--- src/rtl/uart_tx.sv ---
// uart_tx: start + 8 data bits (LSB first) + STOP_BITS stop bits, each CLKS_PER_BIT clocks,
// with a single-entry holding register so queued bytes go out back-to-back.
module uart_tx #(
  parameter int CLKS_PER_BIT = 8,
  parameter int STOP_BITS    = 2
) (
  input  logic       clk,
  input  logic       reset_,
  input  logic [7:0] tx_data,
  input  logic       tx_valid,
  output logic       tx_ready,
  output logic       tx,
  output logic       busy,
  output logic       done
);
  localparam int CW = $clog2(CLKS_PER_BIT);
  localparam logic [CW-1:0] LAST = CW'(CLKS_PER_BIT - 1);
  typedef enum logic [1:0] {IDLE, START, DATA, STOP} state_t;
  state_t        state_q, state_d;
  logic [CW-1:0] cnt_q, cnt_d;
  logic [2:0]    idx_q, idx_d;
  logic [7:0]    shift_q, shift_d, hold_q;
  logic          stop_q, stop_d, hold_full_q, hold_full_d;
  logic          tx_q, tx_d, done_q, done_d, busy_q;
  logic          accept, load, bit_end, stop_end;
  assign accept   = tx_valid & ~hold_full_q;
  assign bit_end  = cnt_q == LAST;
  assign stop_end = bit_end & ((STOP_BITS == 1) | stop_q);
  assign tx_ready = ~hold_full_q;
  assign tx       = tx_q;
  assign busy     = busy_q;
  assign done     = done_q;
  always_comb begin
    state_d = state_q;
    cnt_d   = (state_q == IDLE || bit_end) ? '0 : cnt_q + 1'b1;
    idx_d   = idx_q;
    stop_d  = stop_q;
    shift_d = shift_q;
    tx_d    = tx_q;
    done_d  = 1'b0;
    load    = 1'b0;
    case (state_q)
      IDLE:  load = hold_full_q;
      START: if (bit_end) begin
        state_d = DATA;
        idx_d   = '0;
        tx_d    = shift_q[0];
      end
      DATA: if (bit_end) begin
        if (idx_q == 3'd7) begin
          state_d = STOP;
          stop_d  = 1'b0;
          tx_d    = 1'b1;
        end else begin
          shift_d = shift_q >> 1;
          idx_d   = idx_q + 1'b1;
          tx_d    = shift_q[1];
        end
      end
      STOP: if (bit_end) begin
        stop_d = ~stop_q;
        if (stop_end) begin
          done_d  = 1'b1;
          state_d = IDLE;
          load    = hold_full_q;
        end
      end
      default: state_d = IDLE;
    endcase
    // a queued byte goes straight into START, even from the last stop cycle
    if (load) begin
      state_d = START;
      shift_d = hold_q;
      tx_d    = 1'b0;
    end
    hold_full_d = accept | (hold_full_q & ~load);
  end
  always_ff @(posedge clk or negedge reset_) begin
    if (!reset_) begin
      state_q     <= IDLE;
      cnt_q       <= '0;
      idx_q       <= '0;
      stop_q      <= 1'b0;
      shift_q     <= '0;
      hold_q      <= '0;
      hold_full_q <= 1'b0;
      tx_q        <= 1'b1;
      done_q      <= 1'b0;
      busy_q      <= 1'b0;
    end else begin
      state_q     <= state_d;
      cnt_q       <= cnt_d;
      idx_q       <= idx_d;
      stop_q      <= stop_d;
      shift_q     <= shift_d;
      hold_q      <= accept ? tx_data : hold_q;
      hold_full_q <= hold_full_d;
      tx_q        <= tx_d;
      done_q      <= done_d;
      busy_q      <= state_d != IDLE;
    end
  end
endmodule

--- config.mk ---
export PLATFORM = asap7
export DESIGN_NAME = uart_tx
export DESIGN_NICKNAME = d
export VERILOG_FILES = /design/src/rtl/uart_tx.sv
export SDC_FILE = /design/constraint.sdc
export NUM_CORES = 1
export LEC_CHECK = 0
export ABC_AREA = 1
export BUFFER_PORTS_ARGS = -buffer_cell BUFx2_ASAP7_75t_R
export CORE_ASPECT_RATIO = 1.5
export CORE_UTILIZATION = 54
export CORNER = BC
export CTS_CLUSTER_DIAMETER = 5
export DETAILED_ROUTE_END_ITERATION = 10
export GPL_TIMING_DRIVEN = 0
export PLACE_DENSITY = 0.77
export SETUP_SLACK_MARGIN = 50.0
export SYNTH_ARGS = -nofsm -noshare
export SYNTH_HDL_FRONTEND = slang
export SYNTH_SLANG_ARGS = --single-unit
--- constraint.sdc ---
# times in ps, capacitances in fF
create_clock -name clk -period 200 [get_ports clk]
set_input_delay 40 -clock clk [delete_from_list [all_inputs] [get_ports clk]]
set_output_delay 40 -clock clk [all_outputs]
set_load 1 [all_outputs]
--- asap7_excerpts/config.mk ---
# Excerpt of asap7/config.mk
# The design's config.mk overrides what is set with ?=.
export DONT_USE_CELLS          = *x1p*_ASAP7* *xp*_ASAP7*
export DONT_USE_CELLS          += SDF* ICG*
export IO_PLACER_H             ?= M4
export IO_PLACER_V             ?= M5
export PLACE_DENSITY ?= 0.60
export MIN_ROUTING_LAYER       ?= M2
export MIN_CLK_ROUTING_LAYER   ?= M4
export MAX_ROUTING_LAYER       ?= M7
--- asap7_excerpts/tech.lef ---
# Excerpt of asap7/lef/asap7_tech_1x_201209.lef
LAYER M2
  TYPE ROUTING ;
  DIRECTION HORIZONTAL ;
  WIDTH 0.018 ;
  PITCH 0.045 0.036 ;
END M2
LAYER M3
  TYPE ROUTING ;
  DIRECTION VERTICAL ;
  PITCH 0.036 ;
  WIDTH 0.018 ;
END M3
LAYER M4
  TYPE ROUTING ;
  DIRECTION HORIZONTAL ;
  PITCH 0.048 ;
  WIDTH 0.024 ;
END M4
LAYER M5
  TYPE ROUTING ;
  DIRECTION VERTICAL ;
  PITCH 0.048 ;
  WIDTH 0.024 ;
END M5
LAYER M6
  TYPE ROUTING ;
  DIRECTION HORIZONTAL ;
  PITCH 0.064 ;
  WIDTH 0.032 ;
END M6
LAYER M7
  TYPE ROUTING ;
  DIRECTION VERTICAL ;
  PITCH 0.064 ;
  WIDTH 0.032 ;
  TYPE ROUTING ;
  DIRECTION VERTICAL ;
END M7
# Excerpt of asap7/lef/asap7sc7p5t_28_R_1x_220121a.lef
SITE asap7sc7p5t
  CLASS CORE ;
  SIZE 0.054 BY 0.270 ;
END asap7sc7p5t
--- asap7_excerpts/setRC.tcl ---
# Excerpt of asap7/setRC.tcl
# Resistance in kohm and capacitance in fF, per um of wire. Final timing uses extracted values instead.
set_layer_rc -layer M2 -resistance 4.62311E-02 -capacitance 1.84542E-01
set_layer_rc -layer M3 -resistance 3.63251E-02 -capacitance 1.53955E-01
set_layer_rc -layer M4 -resistance 2.03083E-02 -capacitance 1.89434E-01
set_layer_rc -layer M5 -resistance 1.93005E-02 -capacitance 1.71593E-01
set_layer_rc -layer M6 -resistance 1.18619E-02 -capacitance 1.76146E-01
set_layer_rc -layer M7 -resistance 1.25311E-02 -capacitance 1.47030E-01
set_wire_rc -signal -resistance 3.23151E-02 -capacitance 1.73323E-01
set_wire_rc -clock -resistance 5.13971E-02 -capacitance 1.44549E-01
--- asap7_excerpts/cells.lib ---
/* Excerpt of the cell library that the flow read, with its values unchanged. It holds, for a
   selection of cell families, the type with the most instances after synthesis of the first run. It
   also covers part of the worst setup path after synthesis of the first run. Delay tables are given
   for some arcs of that path, cut to the rows and columns near its slews and loads. Units and
   nominal conditions, the same in each file, are given once. Other cells, attributes and tables are
   omitted. */
/* asap7/lib/NLDM/asap7sc7p5t_INVBUF_RVT_FF_nldm_220122.lib.gz */
library (asap7sc7p5t_INVBUF_RVT_FF_nldm_211120) {
  delay_model : table_lookup;
  capacitive_load_unit (1,ff);
  leakage_power_unit : "1pW";
  time_unit : "1ps";
  voltage_unit : "1V";
  nom_temperature : 0;
  nom_voltage : 0.77;
  operating_conditions (PVT_0P77V_0C) {
    process : 1;
    temperature : 0;
    voltage : 0.77;
  }
  lu_table_template (delay_template_7x7_x1) {
    variable_1 : input_net_transition;
    variable_2 : total_output_net_capacitance;
  }
  cell (BUFx12f_ASAP7_75t_R) {
    area : 0.26244;
    pin (Y) {
      direction : output;
      function : "A";
      timing () {
        related_pin : "A";
        timing_sense : positive_unate;
        timing_type : combinational;
        cell_rise (delay_template_7x7_x1) {
          index_1 ("40, 80, 160");
          index_2 ("11.52, 23.04, 46.08");
          values ( \
            "21.0962, 24.3763, 30.2871", \
            "25.5927, 28.9187, 34.8112", \
            "31.2327, 34.75, 40.7354" \
          );
        }
      }
    }
    pin (A) {
      direction : input;
      capacitance : 2.60175;
    }
  }
}
/* asap7/lib/NLDM/asap7sc7p5t_OA_RVT_FF_nldm_211120.lib.gz */
library (asap7sc7p5t_OA_RVT_FF_nldm_211120) {
  lu_table_template (delay_template_7x7_x1) {
    variable_1 : input_net_transition;
    variable_2 : total_output_net_capacitance;
  }
  cell (OAI21x1_ASAP7_75t_R) {
    area : 0.11664;
    pin (Y) {
      direction : output;
      function : "(!A1 * !A2) + (!B)";
      timing () {
        related_pin : "A1";
        timing_sense : negative_unate;
        timing_type : combinational;
        cell_fall (delay_template_7x7_x1) {
          index_1 ("10, 20, 40, 80");
          index_2 ("5.76, 11.52, 23.04");
          values ( \
            "17.0461, 28.5725, 51.5101", \
            "18.9553, 30.5535, 53.5439", \
            "22.4005, 34.5899, 57.5673", \
            "27.3377, 41.3182, 65.6091" \
          );
        }
      }
    }
    pin (A1) {
      direction : input;
      capacitance : 1.23921;
    }
    pin (A2) {
      direction : input;
      capacitance : 1.07892;
    }
    pin (B) {
      direction : input;
      capacitance : 1.37889;
    }
  }
}
/* asap7/lib/NLDM/asap7sc7p5t_SIMPLE_RVT_FF_nldm_211120.lib.gz */
library (asap7sc7p5t_SIMPLE_RVT_FF_nldm_250407) {
  lu_table_template (delay_template_7x7) {
    variable_1 : input_net_transition;
    variable_2 : total_output_net_capacitance;
  }
  cell (NAND2x1_ASAP7_75t_R) {
    area : 0.08748;
    cell_leakage_power : 73.0228;
    leakage_power () {
      value : 73.0228;
    }
    pin (Y) {
      direction : output;
      function : "(!A) + (!B)";
    }
    pin (A) {
      direction : input;
      capacitance : 1.07898;
    }
    pin (B) {
      direction : input;
      capacitance : 1.08055;
    }
  }
  cell (NAND2x2_ASAP7_75t_R) {
    area : 0.1458;
    pin (Y) {
      direction : output;
      function : "(!A) + (!B)";
      timing () {
        related_pin : "A";
        timing_sense : negative_unate;
        timing_type : combinational;
        cell_rise (delay_template_7x7) {
          index_1 ("5, 10, 20");
          index_2 ("1.44, 2.88, 5.76");
          values ( \
            "7.70223, 9.71987, 13.6363", \
            "9.34862, 11.3785, 15.3199", \
            "12.2252, 14.6549, 18.7669" \
          );
        }
      }
      timing () {
        related_pin : "B";
        timing_sense : negative_unate;
        timing_type : combinational;
        cell_rise (delay_template_7x7) {
          index_1 ("10, 20, 40, 80");
          index_2 ("2.88, 5.76, 11.52");
          values ( \
            "10.0419, 14.0515, 21.8378", \
            "12.9648, 17.418, 25.23", \
            "17.103, 22.9483, 32.1045", \
            "23.1983, 30.8732, 42.9056" \
          );
        }
      }
    }
    pin (A) {
      direction : input;
      capacitance : 2.09909;
    }
    pin (B) {
      direction : input;
      capacitance : 2.22176;
    }
  }
  cell (NAND3x1_ASAP7_75t_R) {
    area : 0.16038;
    pin (Y) {
      direction : output;
      function : "(!A) + (!B) + (!C)";
      timing () {
        related_pin : "A";
        timing_sense : negative_unate;
        timing_type : combinational;
        cell_fall (delay_template_7x7) {
          index_1 ("10, 20");
          index_2 ("1.44, 2.88, 5.76");
          values ( \
            "8.26124, 11.1899, 16.9259", \
            "10.0802, 13.7999, 19.8334" \
          );
        }
      }
    }
    pin (A) {
      direction : input;
      capacitance : 1.42068;
    }
    pin (B) {
      direction : input;
      capacitance : 1.38196;
    }
    pin (C) {
      direction : input;
      capacitance : 1.33341;
    }
  }
  cell (NOR2x1_ASAP7_75t_R) {
    area : 0.08748;
    cell_leakage_power : 45.8729;
    leakage_power () {
      value : 45.8729;
    }
    pin (Y) {
      direction : output;
      function : "(!A * !B)";
    }
    pin (A) {
      direction : input;
      capacitance : 1.08944;
    }
    pin (B) {
      direction : input;
      capacitance : 1.10419;
    }
  }
  cell (NOR2x2_ASAP7_75t_R) {
    area : 0.1458;
    pin (Y) {
      direction : output;
      function : "(!A * !B)";
      timing () {
        related_pin : "B";
        timing_sense : negative_unate;
        timing_type : combinational;
        cell_fall (delay_template_7x7) {
          index_1 ("10, 20, 40");
          index_2 ("2.88, 5.76, 11.52");
          values ( \
            "9.18673, 12.7118, 19.545", \
            "11.553, 15.7468, 22.679", \
            "14.6501, 20.1329, 28.7236" \
          );
        }
      }
    }
    pin (A) {
      direction : input;
      capacitance : 2.10831;
    }
    pin (B) {
      direction : input;
      capacitance : 2.22658;
    }
  }
}
/* asap7/lib/NLDM/asap7sc7p5t_SEQ_RVT_FF_nldm_220123.lib */
library (asap7sc7p5t_SEQ_RVT_FF_nldm_220123) {
  lu_table_template (delay_template_7x7) {
    variable_1 : input_net_transition;
    variable_2 : total_output_net_capacitance;
  }
  cell (DFFASRHQNx1_ASAP7_75t_R) {
    area : 0.37908;
    leakage_power () {
      value : 190.671;
    }
    pin (QN) {
      direction : output;
      function : "IQN";
      timing () {
        related_pin : "CLK";
        timing_sense : non_unate;
        timing_type : rising_edge;
        cell_rise (delay_template_7x7) {
          index_1 ("5, 10");
          index_2 ("2.88, 5.76, 11.52");
          values ( \
            "46.3054, 55.9834, 72.4464", \
            "47.8334, 57.5094, 74.0094" \
          );
        }
      }
    }
    pin (CLK) {
      direction : input;
      capacitance : 0.503152;
    }
    pin (D) {
      direction : input;
      capacitance : 0.623429;
    }
    pin (RESETN) {
      direction : input;
      capacitance : 0.802909;
    }
    pin (SETN) {
      direction : input;
      capacitance : 1.16446;
    }
    ff (IQN,IQNN) {
      clear : "!SETN";
      clocked_on : "CLK";
      next_state : "!D";
      preset : "!RESETN";
    }
  }
}
# Word-level counts from Yosys, hierarchy flattened
# Index checks and enable logic that the tools add are counted.
# totals
register_bits	29
latchBits	0
mem_bits_rw	0
romBits	0
inputBits	11
output_inout_bits	4
word_cells	75
n_memories	0
# classes
addsub	2
multipliers	0
div_mod_pow	0
magnitude_cmp	0
n_eq_ne	13
n_shift	0
n_mux	31
n_bitwise	7
reduce_logical	12
# ops
cell	n
2-to-1 mux 8 bit	4
2-to-1 mux 1 bit	12
2-to-1 mux 2 bit	6
2-to-1 mux 3 bit	4
!= test 2 bit, second input constant	6
nonzero test 2 bit	5
AND reduction 4 bit	2
adder 3 x 1 -> 3 bit, second input constant	2
== test 3 bit, second input constant	2
!= test 3 bit, second input constant	2
case mux 1 bit (2 select lines)	3
case mux 2 bit (3 select lines)	1
case mux 3 bit (2 select lines)	1
AND reduction 3 bit	2
== test 2 bit, second input constant	2
bitwise AND 1 bit	3
inverter 1 bit	3
nonzero test 3 bit	1
== test 2 x 1 -> 1 bit, second input constant	1
zero test 2 bit	1
logical OR 1 bit	1
OR 1 bit	1

# Depth between registers and ports, before layout
# Gate-level depths: netlist of the first run.
# logic_depth
depth_word	8
ltp_mapped	9
ltp_nobuf	7

# Worst setup path before layout of the first run
# OpenSTA, ideal clock, no wires.
# synth_path
path_kind	reg-to-reg
startpoint	register cnt_q[0]
endpoint	register shift_q[2]
setup_ps	14.9
t_arrival_ps	190.1
required_ps	185.1
setup_slack_ps	-5.0
stages_incl_launch_ff	8
path_buffers	1
synth_period_minus_slack_ps	205.0
cell_sequence	DFFASRHQNx1 -> NOR2x2 -> NAND2x2 -> OAI21x1 -> NAND2x2 -> BUFx12f -> NAND3x1 -> NAND2x2
# synth_via
elab_chain_len	7
elab_cells_between_ends	10
cone_classes	eq/ne (2); mux (4); bitwise (1); reduce/logical (3)
# synth_rtl
element	line	text
from (decl)	20	logic [CW-1:0] cnt_q, cnt_d;
from (signal assigned)	92	cnt_q <= cnt_d;
== test 3 bit *	27	assign bit_end = cnt_q == LAST;
bitwise AND 1 bit	28	assign stop_end = bit_end & ((STOP_BITS == 1) | stop_q);
2-to-1 mux 1 bit	62	if (stop_end) begin
2-to-1 mux 1 bit	60	STOP: if (bit_end) begin
case mux 1 bit (2 select lines)	42	case (state_q)
!= test 2 bit (no source line) / nonzero test 2 bit (equally long branches)	n/a	
AND reduction 3 bit (no source line)	n/a	
to (signal assigned)	95	shift_q <= shift_d;
to (decl)	22	logic [7:0] shift_q, shift_d, hold_q;
# Every way passes the cells marked *; elsewhere a longest branch is shown, timed or not.
# A chain may end at the register's enable or synchronous reset.

# Worst setup path in the final report of the first run
# layout_path
startpoint	register state_q[1]
endpoint	register shift_q[0]
# layout_via
elab_chain_len	4
elab_cells_between_ends	9
cone_classes	eq/ne (3); mux (2); reduce/logical (4)
# layout_rtl
element	line	text
from (decl)	19	state_t state_q, state_d;
from (signal assigned)	91	state_q <= state_d;
== test 2 bit / zero test 2 bit (equally long branches)	42	
case mux 1 bit (2 select lines)	42	
!= test 2 bit (no source line) / nonzero test 2 bit (equally long branches)	n/a	
AND reduction 3 bit (no source line)	n/a	
# Parallel ways exist; a longest one is shown, timed or not.

# Cells and area after synthesis of the first run, for the excerpt's cell types
# synth_cells_by_type
cell	n	total_area_um2
DFFASRHQNx1	29	10.993
NAND2x1	24	2.100
NOR2x1	22	1.925
NAND3x1	19	3.047
NAND2x2	9	1.312
OAI21x1	5	0.583
BUFx12f	1	0.262
NOR2x2	1	0.146
types not in the excerpt (15)	52	4.097
total	162	24.465

# Worst setup path after synthesis of the first run, arc by arc
# OpenSTA, ideal clock, no wires.
# synth_launch
path_kind	reg-to-reg
launch_clk_at_ps	0.0
# synth_arcs
cell	pins	edges	input_transition_ps	load_cap_fF	arc_delay_ps
DFFASRHQNx1	CLK to QN	rise to rise	0.0	4.82	51.3
NOR2x2	B to Y	rise to fall	38.5	3.96	16.4
NAND2x2	B to Y	fall to rise	20.0	4.88	16.0
OAI21x1	A1 to Y	rise to fall	21.4	11.05	29.9
NAND2x2	B to Y	fall to rise	53.3	10.78	34.4
BUFx12f	A to Y	rise to rise	43.8	14.22	22.3
NAND3x1	A to Y	rise to fall	12.9	2.04	10.1
NAND2x2	A to Y	fall to rise	15.5	0.62	9.7
# synth_path_end
t_arrival_ps	190.1
required_ps	185.1
setup_slack_ps	-5.0

==> flow_summary.json, run 1 <==
{
  "status": "finished clean",
  "rsz0062_at_grt": "yes",
  "fin_ws_ps": 18.8,
  "r2r_start": "state_q[1]",
  "globalplace.congestion": 0.539,
  "initial_utilization_pct": 55.4,
  "clock_sinks": 29,
  "grt-ovfl-total": 0,
  "pwr_density_cell_mw_per_mm2": 37500,
  "cts_tree": "built",
  "fin_cells": 304,
  "drtIter0Drc": 8,
  "yosysWarnings": 1,
  "hold_violations": 0,
  "num_rows": 30,
  "clk_pin_slew_ps": 20,
  "setup_violations": 0,
  "coreArea_um2": 44.2,
  "path_buf_inv": 2,
  "yosysSeqAreaShare_pct": 44.9,
  "diodes": 0,
  "min_path_type": "in -> async",
  "dpl.cell_count": 264,
  "crit_type": "reg -> reg",
  "m2_length_um": 127,
  "max_cap_viol_count": 0,
  "track_usage_pct": 7.48,
  "synth_cell_types": 23,
  "r2r_cells": 9,
  "fp.dieW_um": 7.50,
  "cts_buffer_depth": 2,
  "io_pins": 15,
  "routed.top_layer": "M5",
  "whs_ps": 13.9,
  "grt_max_degree": 30,
  "numCtsBuffers": 5,
  "path_cells": "BUFx6f > NOR2x2 > NAND2x1 > OAI21x1 > NAND2x2 > BUFx3 > NOR2x1 > NOR2x1 > NAND2x2",
  "ys_ff_latch": 29,
  "path_max_fanout": 5,
  "fp.dieH_um": 10.2,
  "p_leak_nw": 20.6,
  "slowest_stage": "DFFASRHQNx1",
  "holdBufCountCts": 0,
  "area_growth_pct": 40.6,
  "route.m4.wl_um": 34,
  "fillers": 189,
  "multi_input_area_um2": 13.7,
  "synth_area_um2": 24.5,
  "drc_errors": 0,
  "cp_top_family": "simple AND/OR/NAND/NOR gates",
  "drtPass1Iterations": 2,
  "drive_above_1_share_pct": 40.6,
  "seq_area_um2": 11.0,
  "slew_headroom_pct": 68.9,
  "min_period_ps": 181,
  "grt_pass1_vias": 1700,
  "dieArea_um2": 76.8,
  "ant_nets": 0,
  "fin_crit_sh_pct": 90.6,
  "fin_worst_skew_ps": 3.01,
  "preCtsSetupSlack_ps": -24.9,
  "numPortBuffers": 14,
  "slowest_delay_ps": 44,
  "critPathRequiredTime_ps": 224,
  "route.m3.wl_um": 273,
  "vias": 1618,
  "worstSkewPairLatency_ps": 36,
  "clockRootBuffer": "BUFx2",
  "via_per_inst": 5.32,
  "place_hpwl_um": 283,
  "synth_area_per_cell_um2": 0.151,
  "final_nets": 254,
  "slew_violations": 0,
  "vdd_drop_max_mv": 16.4,
  "startpoint_type": "flop",
  "rrSetupSlack_ps": 19,
  "fmax_ghz": 5.52,
  "r2r-end": "shift_q[0]",
  "synth_cells": 162,
  "worst_setup_path_end_kind": "flop",
  "wire_per_inst_um": 1.47,
  "htreeDepth": 2,
  "cp.arrival_ps": 205,
  "grt_pass1_wl_um": 730,
  "worstMarginPinSlew_ps": 99.6,
  "drt_wl_total_um": 448
}
[logic make-up after synthesis]
family | Yosys count | share of synthesized area, %
flops | 29 | 44.9
compound gates | 23 | 9.59
other cells | 1 | 0.179
xor+xnor | 1 | 0.656
buf+inv | 24 | 5.96
simple gates | 84 | 38.7
[Yosys cell counts]
| cell | count | area, um^2 |
|---|---|---|
| INVx1 | 17 | 0.744 |
| NOR2x2 | 1 | 0.146 |
| NAND3x1 | 19 | 3.05 |
| INVx4 | 1 | 0.0875 |
| OR2x2 | 2 | 0.175 |
| AOI211x1 | 1 | 0.175 |
| NOR3x1 | 2 | 0.321 |
| AND2x2 | 3 | 0.262 |
| BUFx3 | 2 | 0.175 |
| BUFx2 | 1 | 0.0729 |
| AND3x1 | 2 | 0.175 |
| NOR2x1 | 22 | 1.92 |
| TIEHIx1 | 1 | 0.0437 |
| INVx2 | 2 | 0.117 |
| BUFx12f | 1 | 0.262 |
| DFFASRHQNx1 | 29 | 11.0 |
| OA21x2 | 3 | 0.306 |
| XNOR2x2 | 1 | 0.160 |
| NAND2x2 | 9 | 1.31 |
| AOI21x1 | 2 | 0.233 |
| AO21x1 | 12 | 1.05 |
| NAND2x1 | 24 | 2.10 |
| OAI21x1 | 5 | 0.583 |
[layer usage]
| layer | track usage, % | up-vias |
|---|---|---|
| M3 | 18.7 | 70 |
| M6 | 0 | 0 |
| M5 | 2.34 | 0 |
| M7 | 0 | - |
| M2 | 12.2 | 904 |
| M4 | 2.59 | 13 |
| M1 | - | 631 |
[cell type report]
class	count	area share, %
plain buffers	4	1.82
clock buffers	8	1.69
inverters	20	2.84
multi-input cells	108	39.9
flip-flops and latches	29	31.9
well taps	60	5.08
tie cells	29	3.69
repair buffers	46	13.1
[sequential cells by signal, summed over array words and instances, names as in the netlist]
name         cells
stop_q           1
done             1
tx               1
idx_q            3
state_q          2
hold_full_q      1
shift_q          8
cnt_q            3
hold_q           8
busy             1
[where the power goes]
part / internal, mW / leakage (nW) / switching [mW]
clock: 0.0525 / 0.348 / 0.0718
sequential: 0.349 / 3.35 / 0.0752
combinational: 0.352 / 16.9 / 0.389
[how the worst max path moves through the flow]
stage / start / slack, ps / to / cells after the start
floorplan: cnt_q[0] / -5 / shift_q[2] / 7
global placement: state_q[1] / -22 / shift_q[3] / 7
detailed placement: state_q[1] / -25 / shift_q[4] / 7
CTS: cnt_q[0] / 19 / shift_q[4] / 7
global route: state_q[1] / 15 / shift_q[0] / 9
finish: state_q[1] / 19 / shift_q[0] / 9
[metrics by stage]
step	total power [mW]	util, %	instance area [um^2]	TNS [ps]
floorplan	0.888	-	25.9	-37.8
global route	1.33	77.9	34.4	0
global placement	0.938	64.8	28.6	-197
CTS	1.20	73.4	32.4	0
finish	1.29	77.9	34.4	0
detailed placement	0.950	64.8	28.6	-225
[repair_timing]
action / 4_1_cts / 5_1_grt
gates resized for setup: 15 / 14
pin swaps: 13 / 8
setup buffers: 22 / 8
gates cloned: 1 / 1
hold endpoints to repair: 0 / 0
setup endpoints to repair: 18 / 18
[cell usage in the layout, fill, tap and decap left out]
cell type / instances
OR2x6: 1
BUFx6f: 10
OR2x2: 1
INVx4: 1
BUFx12f: 2
NAND2x2: 14
BUFx2: 23
OAI21x1: 5
OA21x2: 3
NAND3x2: 7
AND2x2: 3
AOI211x1: 1
NOR2x1: 21
XNOR2x2: 1
AO21x2: 1
BUFx3: 22
NOR2x2: 2
INVx1: 15
NAND3x1: 12
AND3x4: 1
BUFx4f: 1
AO21x1: 11
INVx2: 4
TIEHIx1: 29
NAND2x1: 19
NOR3x2: 2
AND3x1: 1
DFFASRHQNx1: 29
AOI21x1: 2
No activity file was read; power rests on OpenSTA's default activity.
==> run 2: changes to the inputs <==
REMOVE_ABC_BUFFERS = 1   (was unset)
==> run 2 against run 1 <==
Net effect:
- register-to-register slack about the same
- clock power rose by 7%
- clock skew decreased by 0.13 ps
- sequential power hardly changed
- combinational power down 14%
- via count shrank 7.4%
- non-clock buffer count fell by 16
- hold slack improved by 1.3 ps
- die area stayed put
- clock-buffer cell count is 1 lower
- largest cell class unchanged
- worst setup slack better by 0.76 ps
==> flow_summary.json, run 2 (synthesis results as in run 1) <==
{
  "grt_pass1_vias": 1512,
  "path_cells": "AND2x2 > INVx2 > OAI21x1 > NAND2x2 > BUFx3 > NAND3x1 > NAND2x2",
  "drtIter0Drc": 36,
  "fp.dieH_um": 10.2,
  "final_cell_mix": "29 x DFFASRHQNx1, 29 x TIEHIx1, 22 x NOR2x1",
  "rsz0062_at_grt": "yes",
  "pwr_density_cell_mw_per_mm2": 37400,
  "tns_ps": 0,
  "grt.busiest_layer": "M3",
  "ant_nets": 0,
  "clock_sinks": 29,
  "drt_wl_total_um": 387,
  "coreArea_um2": 44.2,
  "route.m4.wl_um": 26,
  "holdBufCountCts": 0,
  "p_int_mw": 0.700,
  "status": "finished clean",
  "fin_crit_sh_pct": 90.2,
  "fp.dieW_um": 7.50,
  "fin_worst_skew_ps": 2.88,
  "setup_violations": 0,
  "path_max_fanout": 4,
  "area_growth_pct": 30.5,
  "min_period_ps": 180,
  "dieArea_um2": 76.8,
  "globalplace.congestion": 0.530,
  "path_buf_inv": 2,
  "worstMarginPinSlew_ps": 95.2,
  "initial_utilization_pct": 55.4,
  "power.total_mw": 1.19,
  "fmax_ghz": 5.54,
  "power.switching_mw": 0.494,
  "cts_buffer_depth": 2,
  "place_hpwl_um": 263,
  "path_common_cell": "NAND2x2",
  "slowest_stage": "DFFASRHQNx1",
  "cts_tree": "built",
  "max_cap_viol_count": 0,
  "use_m4_pct": 2.38,
  "htreeDepth": 2,
  "cp_top_family": "simple AND/OR/NAND/NOR gates",
  "startpoint_type": "flop",
  "wire_per_inst_um": 1.34,
  "drtPass1Iterations": 3,
  "vdd_drop_max_mv": 15.2,
  "comb_power_share_pct": 53.2,
  "min_path_type": "in -> reg",
  "fillers": 216,
  "grt_max_degree": 30,
  "track_usage_pct": 6.54,
  "grt_use_m2_pct": 11.1,
  "grt-ovfl-total": 0,
  "hold_violations": 0,
  "numPortBuffers": 14,
  "critPathRequiredTime_ps": 222,
  "pwr-share-seq_pct": 35.7,
  "clockRootBuffer": "BUFx2",
  "worstSkewPairLatency_ps": 36,
  "num_rows": 30,
  "drc_errors": 0,
  "m2_length_um": 121,
  "route.m3.wl_um": 233,
  "final_nets": 239,
  "switching_share_pct": 41.4,
  "vias": 1499,
  "top_regs": "hold_q x8, shift_q x8",
  "p_clk_share_pct": 11.1,
  "cp.arrival_ps": 203,
  "worst_setup_path_end_kind": "flop",
  "drive_above_1_share_pct": 32.9,
  "crit_type": "reg -> reg",
  "p_leak_nw": 17.3,
  "slew_headroom_pct": 70.2,
  "slowest_delay_ps": 53,
  "via_per_inst": 5.20,
  "gr-usage-m3_pct": 16.0,
  "slew_violations": 0,
  "clk_pin_slew_ps": 20,
  "rrSetupSlack_ps": 20,
  "grt_pass1_wl_um": 641,
  "diodes": 0,
  "io_pins": 15,
  "numCtsBuffers": 5
}
-- run 2: changes by cell type in the layout (fill, tap and decap cells not counted), moves of 2 or more --
cell / previous run / this run
BUFx3: 22 / 10
NAND3x1: 12 / 18
NAND3x2: 7 / 1
NAND2x2: 14 / 18
BUFx2: 23 / 20
NAND2x1: 19 / 16
BUFx12f: 2 / 0
BUFx6f: 10 / 8
INVx1: 15 / 17
INVx2: 4 / 2
-- run 2: final timing paths --
kind | to | startpoint | depth (start not counted)
max | shift_q[6] | state_q[0] | 7
min | hold_q[6] | tx_data[6] | 2
min reg2reg | shift_q[7] | shift_q[7] | 1
max reg2reg | shift_q[6] | state_q[0] | 7
max in group asynchronous | tx | reset_ | 1
min in group asynchronous | cnt_q[0] | reset_ | 1
-- run 2: layer usage --
metal	share of wire [%]	up-vias
M1	-	608
M2	31	828
M3	60	53
M4	6.7	10
M5	1.6	0
M6	0	0
M7	0	-
-- run 2: through the flow --
stage / util, % / cells / hold WS [ps] / area [um^2] / setup slack [ps]
final: 72.2 / 288 / 15.2 / 31.9 / 19.6
after global routing: 72.2 / 288 / 12.4 / 31.9 / 14.2
after CTS: 70.2 / 285 / 13.9 / 31.0 / 19.5
after detailed placement: 63.3 / 260 / 40.1 / 27.9 / -49.9
after global placement: 63.3 / 260 / 39.3 / 27.9 / -45.6
after floorplan: - / 186 / 14.2 / 25.2 / -25.2
-- run 2: power by group through the flow --
| stage | combinational [mW] | sequential [mW] | clock (mW) |
|---|---|---|---|
| final | 0.635 | 0.426 | 0.133 |
| after CTS | 0.606 | 0.426 | 0.135 |
| after floorplan | 0.435 | 0.435 | 0 |
| after global routing | 0.662 | 0.431 | 0.140 |
| after detailed placement | 0.487 | 0.443 | 0 |
| after global placement | 0.479 | 0.440 | 0 |
-- run 2: cell type report --
cell class                 count  area, um^2  share of cell area, %
clock buffer                   7       0.612                   1.92
multi-input combinational    109        13.0                   40.9
timing repair buffer          34        3.30                   10.3
inverter                      20       0.948                   2.97
sequential                    29        11.0                   34.4
tap                           60        1.75                   5.48
tie                           29        1.27                   3.97
-- run 2: timing repair --
action / in CTS / in global routing
gates resized for setup: 12 / 11
setup endpoints to repair: 18 / 18
gates cloned: 1 / 1
hold endpoints to repair: 0 / 0
setup buffers: 17 / 2
pin swaps: 9 / 8
==> run 3: changes to the inputs <==
CORE_UTILIZATION = 39   (was 54)
PLACE_DENSITY = 0.59   (was 0.77)
SLEW_MARGIN = 10   (was unset)
==> run 3 against run 2 <==
Net effect:
- worst setup slack improved by 4.8 ps
- clock-buffer cell count is the same
- design area is 1.1% lower
- clock skew grew 0.11 ps
- critical endpoint is now shift_q[3]
- clock power about the same
- combinational power shrank 6.0%
- highest routed layer unchanged
- wire length down 2.6%
- hold slack worse by 1.1 ps
- fmax rose by 2.7%
- die area is 29% higher
- sequential cell count stayed put
- critical path depth is the same
==> flow_summary.json, run 3 (synthesis results as in run 1) <==
{
  "fin_ws_ps": 24.4,
  "vias": 1462,
  "max_cap_viol_count": 0,
  "p_leak_nw": 17.0,
  "fin_crit_sh_pct": 87.8,
  "vdd_drop_max_mv": 5.72,
  "top_regs": "hold_q x8, shift_q x8",
  "clockRootBuffer": "BUFx2",
  "worstSkewPairLatency_ps": 36,
  "grt_pass1_wl_um": 657,
  "drive_above_1_share_pct": 32.3,
  "ant_nets": 0,
  "worstMarginPinSlew_ps": 98.9,
  "r2r_cells": 7,
  "coreArea_um2": 60.7,
  "grt-ovfl-total": 0,
  "fp.dieH_um": 11.7,
  "cp-endpoint": "shift_q[3]",
  "numCtsBuffers": 5,
  "diodes": 0,
  "cts_buffer_depth": 2,
  "r2r-end": "shift_q[3]",
  "min_path_type": "in -> reg",
  "status": "finished clean",
  "r2r_start": "state_q[1]",
  "rsz0062_at_grt": "yes",
  "track_usage_pct": 5.32,
  "fillers": 338,
  "fp.dieW_um": 8.47,
  "final_cell_mix": "29 x DFFASRHQNx1, 29 x TIEHIx1, 22 x NOR2x1",
  "crit_path_start": "state_q[1]",
  "grt_max_degree": 30,
  "via_per_inst": 4.94,
  "cts_tree": "built",
  "num_rows": 35,
  "fmax_ghz": 5.69,
  "placed_area_um2": 28.2,
  "final_nets": 237,
  "preCtsSetupSlack_ps": -51.1,
  "clock_sinks": 29,
  "crit_type": "reg -> reg",
  "slew_headroom_pct": 69.1,
  "tns_ps": 0,
  "dieArea_um2": 99.0,
  "hold_violations": 0,
  "io_pins": 15,
  "whs_ps": 14.1,
  "drc_errors": 0,
  "grt_pass1_vias": 1500,
  "globalplace.congestion": 0.480,
  "drtIter0Drc": 22,
  "critPathRequiredTime_ps": 223,
  "drtPass1Iterations": 2,
  "worst_setup_path_end_kind": "flop",
  "power.total_mw": 1.15,
  "setup_violations": 0,
  "wire_per_inst_um": 1.27,
  "cp.arrival_ps": 199,
  "clk_pin_slew_ps": 20,
  "fin_worst_skew_ps": 2.99,
  "slew_violations": 0,
  "final_cell_area_um2": 31.6,
  "drt_wl_total_um": 377,
  "htreeDepth": 2,
  "area_growth_pct": 29.0,
  "numPortBuffers": 14,
  "min_period_ps": 176,
  "rrSetupSlack_ps": 24,
  "startpoint_type": "flop",
  "place_hpwl_um": 258,
  "initial_utilization_pct": 40.3,
  "pwr_density_cell_mw_per_mm2": 36500,
  "path_max_fanout": 7
}
## run 3: changes by cell type in the layout (fill, tap and decap cells not counted), sizes merged
| cell | before | now |
|---|---|---|
| NAND2 | 34 | 33 |
| BUF | 41 | 40 |
## run 3: layer usage
layer,wire (um),up-vias,part of all wire [%],global-route usage [%]
M7,0,-,0,0
M6,0,0,0,0
M5,10,0,2.7,1.77
M4,21,9,5.6,1.95
M3,218,40,58,12.2
M2,127,809,34,9.77
M1,-,604,-,-
## run 3: layout make-up
| type | count | area, um^2 | share of cell area [%] |
|---|---|---|---|
| flip-flops and latches | 29 | 11.0 | 34.8 |
| inverters | 20 | 0.962 | 3.05 |
| clock buffers | 7 | 0.612 | 1.94 |
| multi-input cells | 108 | 12.5 | 39.7 |
| well taps | 70 | 2.04 | 6.47 |
| tie cells | 29 | 1.27 | 4.02 |
| repair buffers | 33 | 3.15 | 9.98 |
## run 3: critical path, cell delays in order (launching register included)
cell and delay, ps:
DFFASRHQNx1 52, AND2x2 24, INVx2 10, OAI21x1 15, NAND2x2 16, BUFx6f 20
NAND3x1 12, NAND2x2 10
## run 3: repair_timing
item,in CTS,in global routing
gates resized for setup,13,6
setup buffers,17,1
endpoints found under the setup margin,17,17
hold buffers,0,0
gates cloned,1,0
pin swaps,12,4
## run 3: report_power, final
part           switching [mW]  leakage (nW)  internal (mW)  total (mW)
clock network          0.0723         0.413         0.0623       0.135
registers              0.0700          3.35          0.349       0.419
logic                   0.334          13.3          0.263       0.597
## run 3: how the worst min path moves through the flow
stage               startpoint         end  slack (ps)  cells past startpoint
finish              tx_data[3]   hold_q[3]          14                      2
global route        tx_data[5]   hold_q[5]          12                      2
CTS                 tx_data[2]   hold_q[2]          14                      2
detailed placement      stop_q      stop_q          40                      1
global placement    shift_q[7]  shift_q[7]          39                      1
floorplan               reset_          tx          14                      0
## run 3: stage by stage
| stage | utilization [%] | cells |
|---|---|---|
| final | 52.0 | 296 |
| after global placement | 46.5 | 270 |
| after detailed placement | 46.5 | 270 |
| after floorplan | - | 186 |
| after CTS | 51.3 | 295 |
| after global routing | 52.0 | 296 |
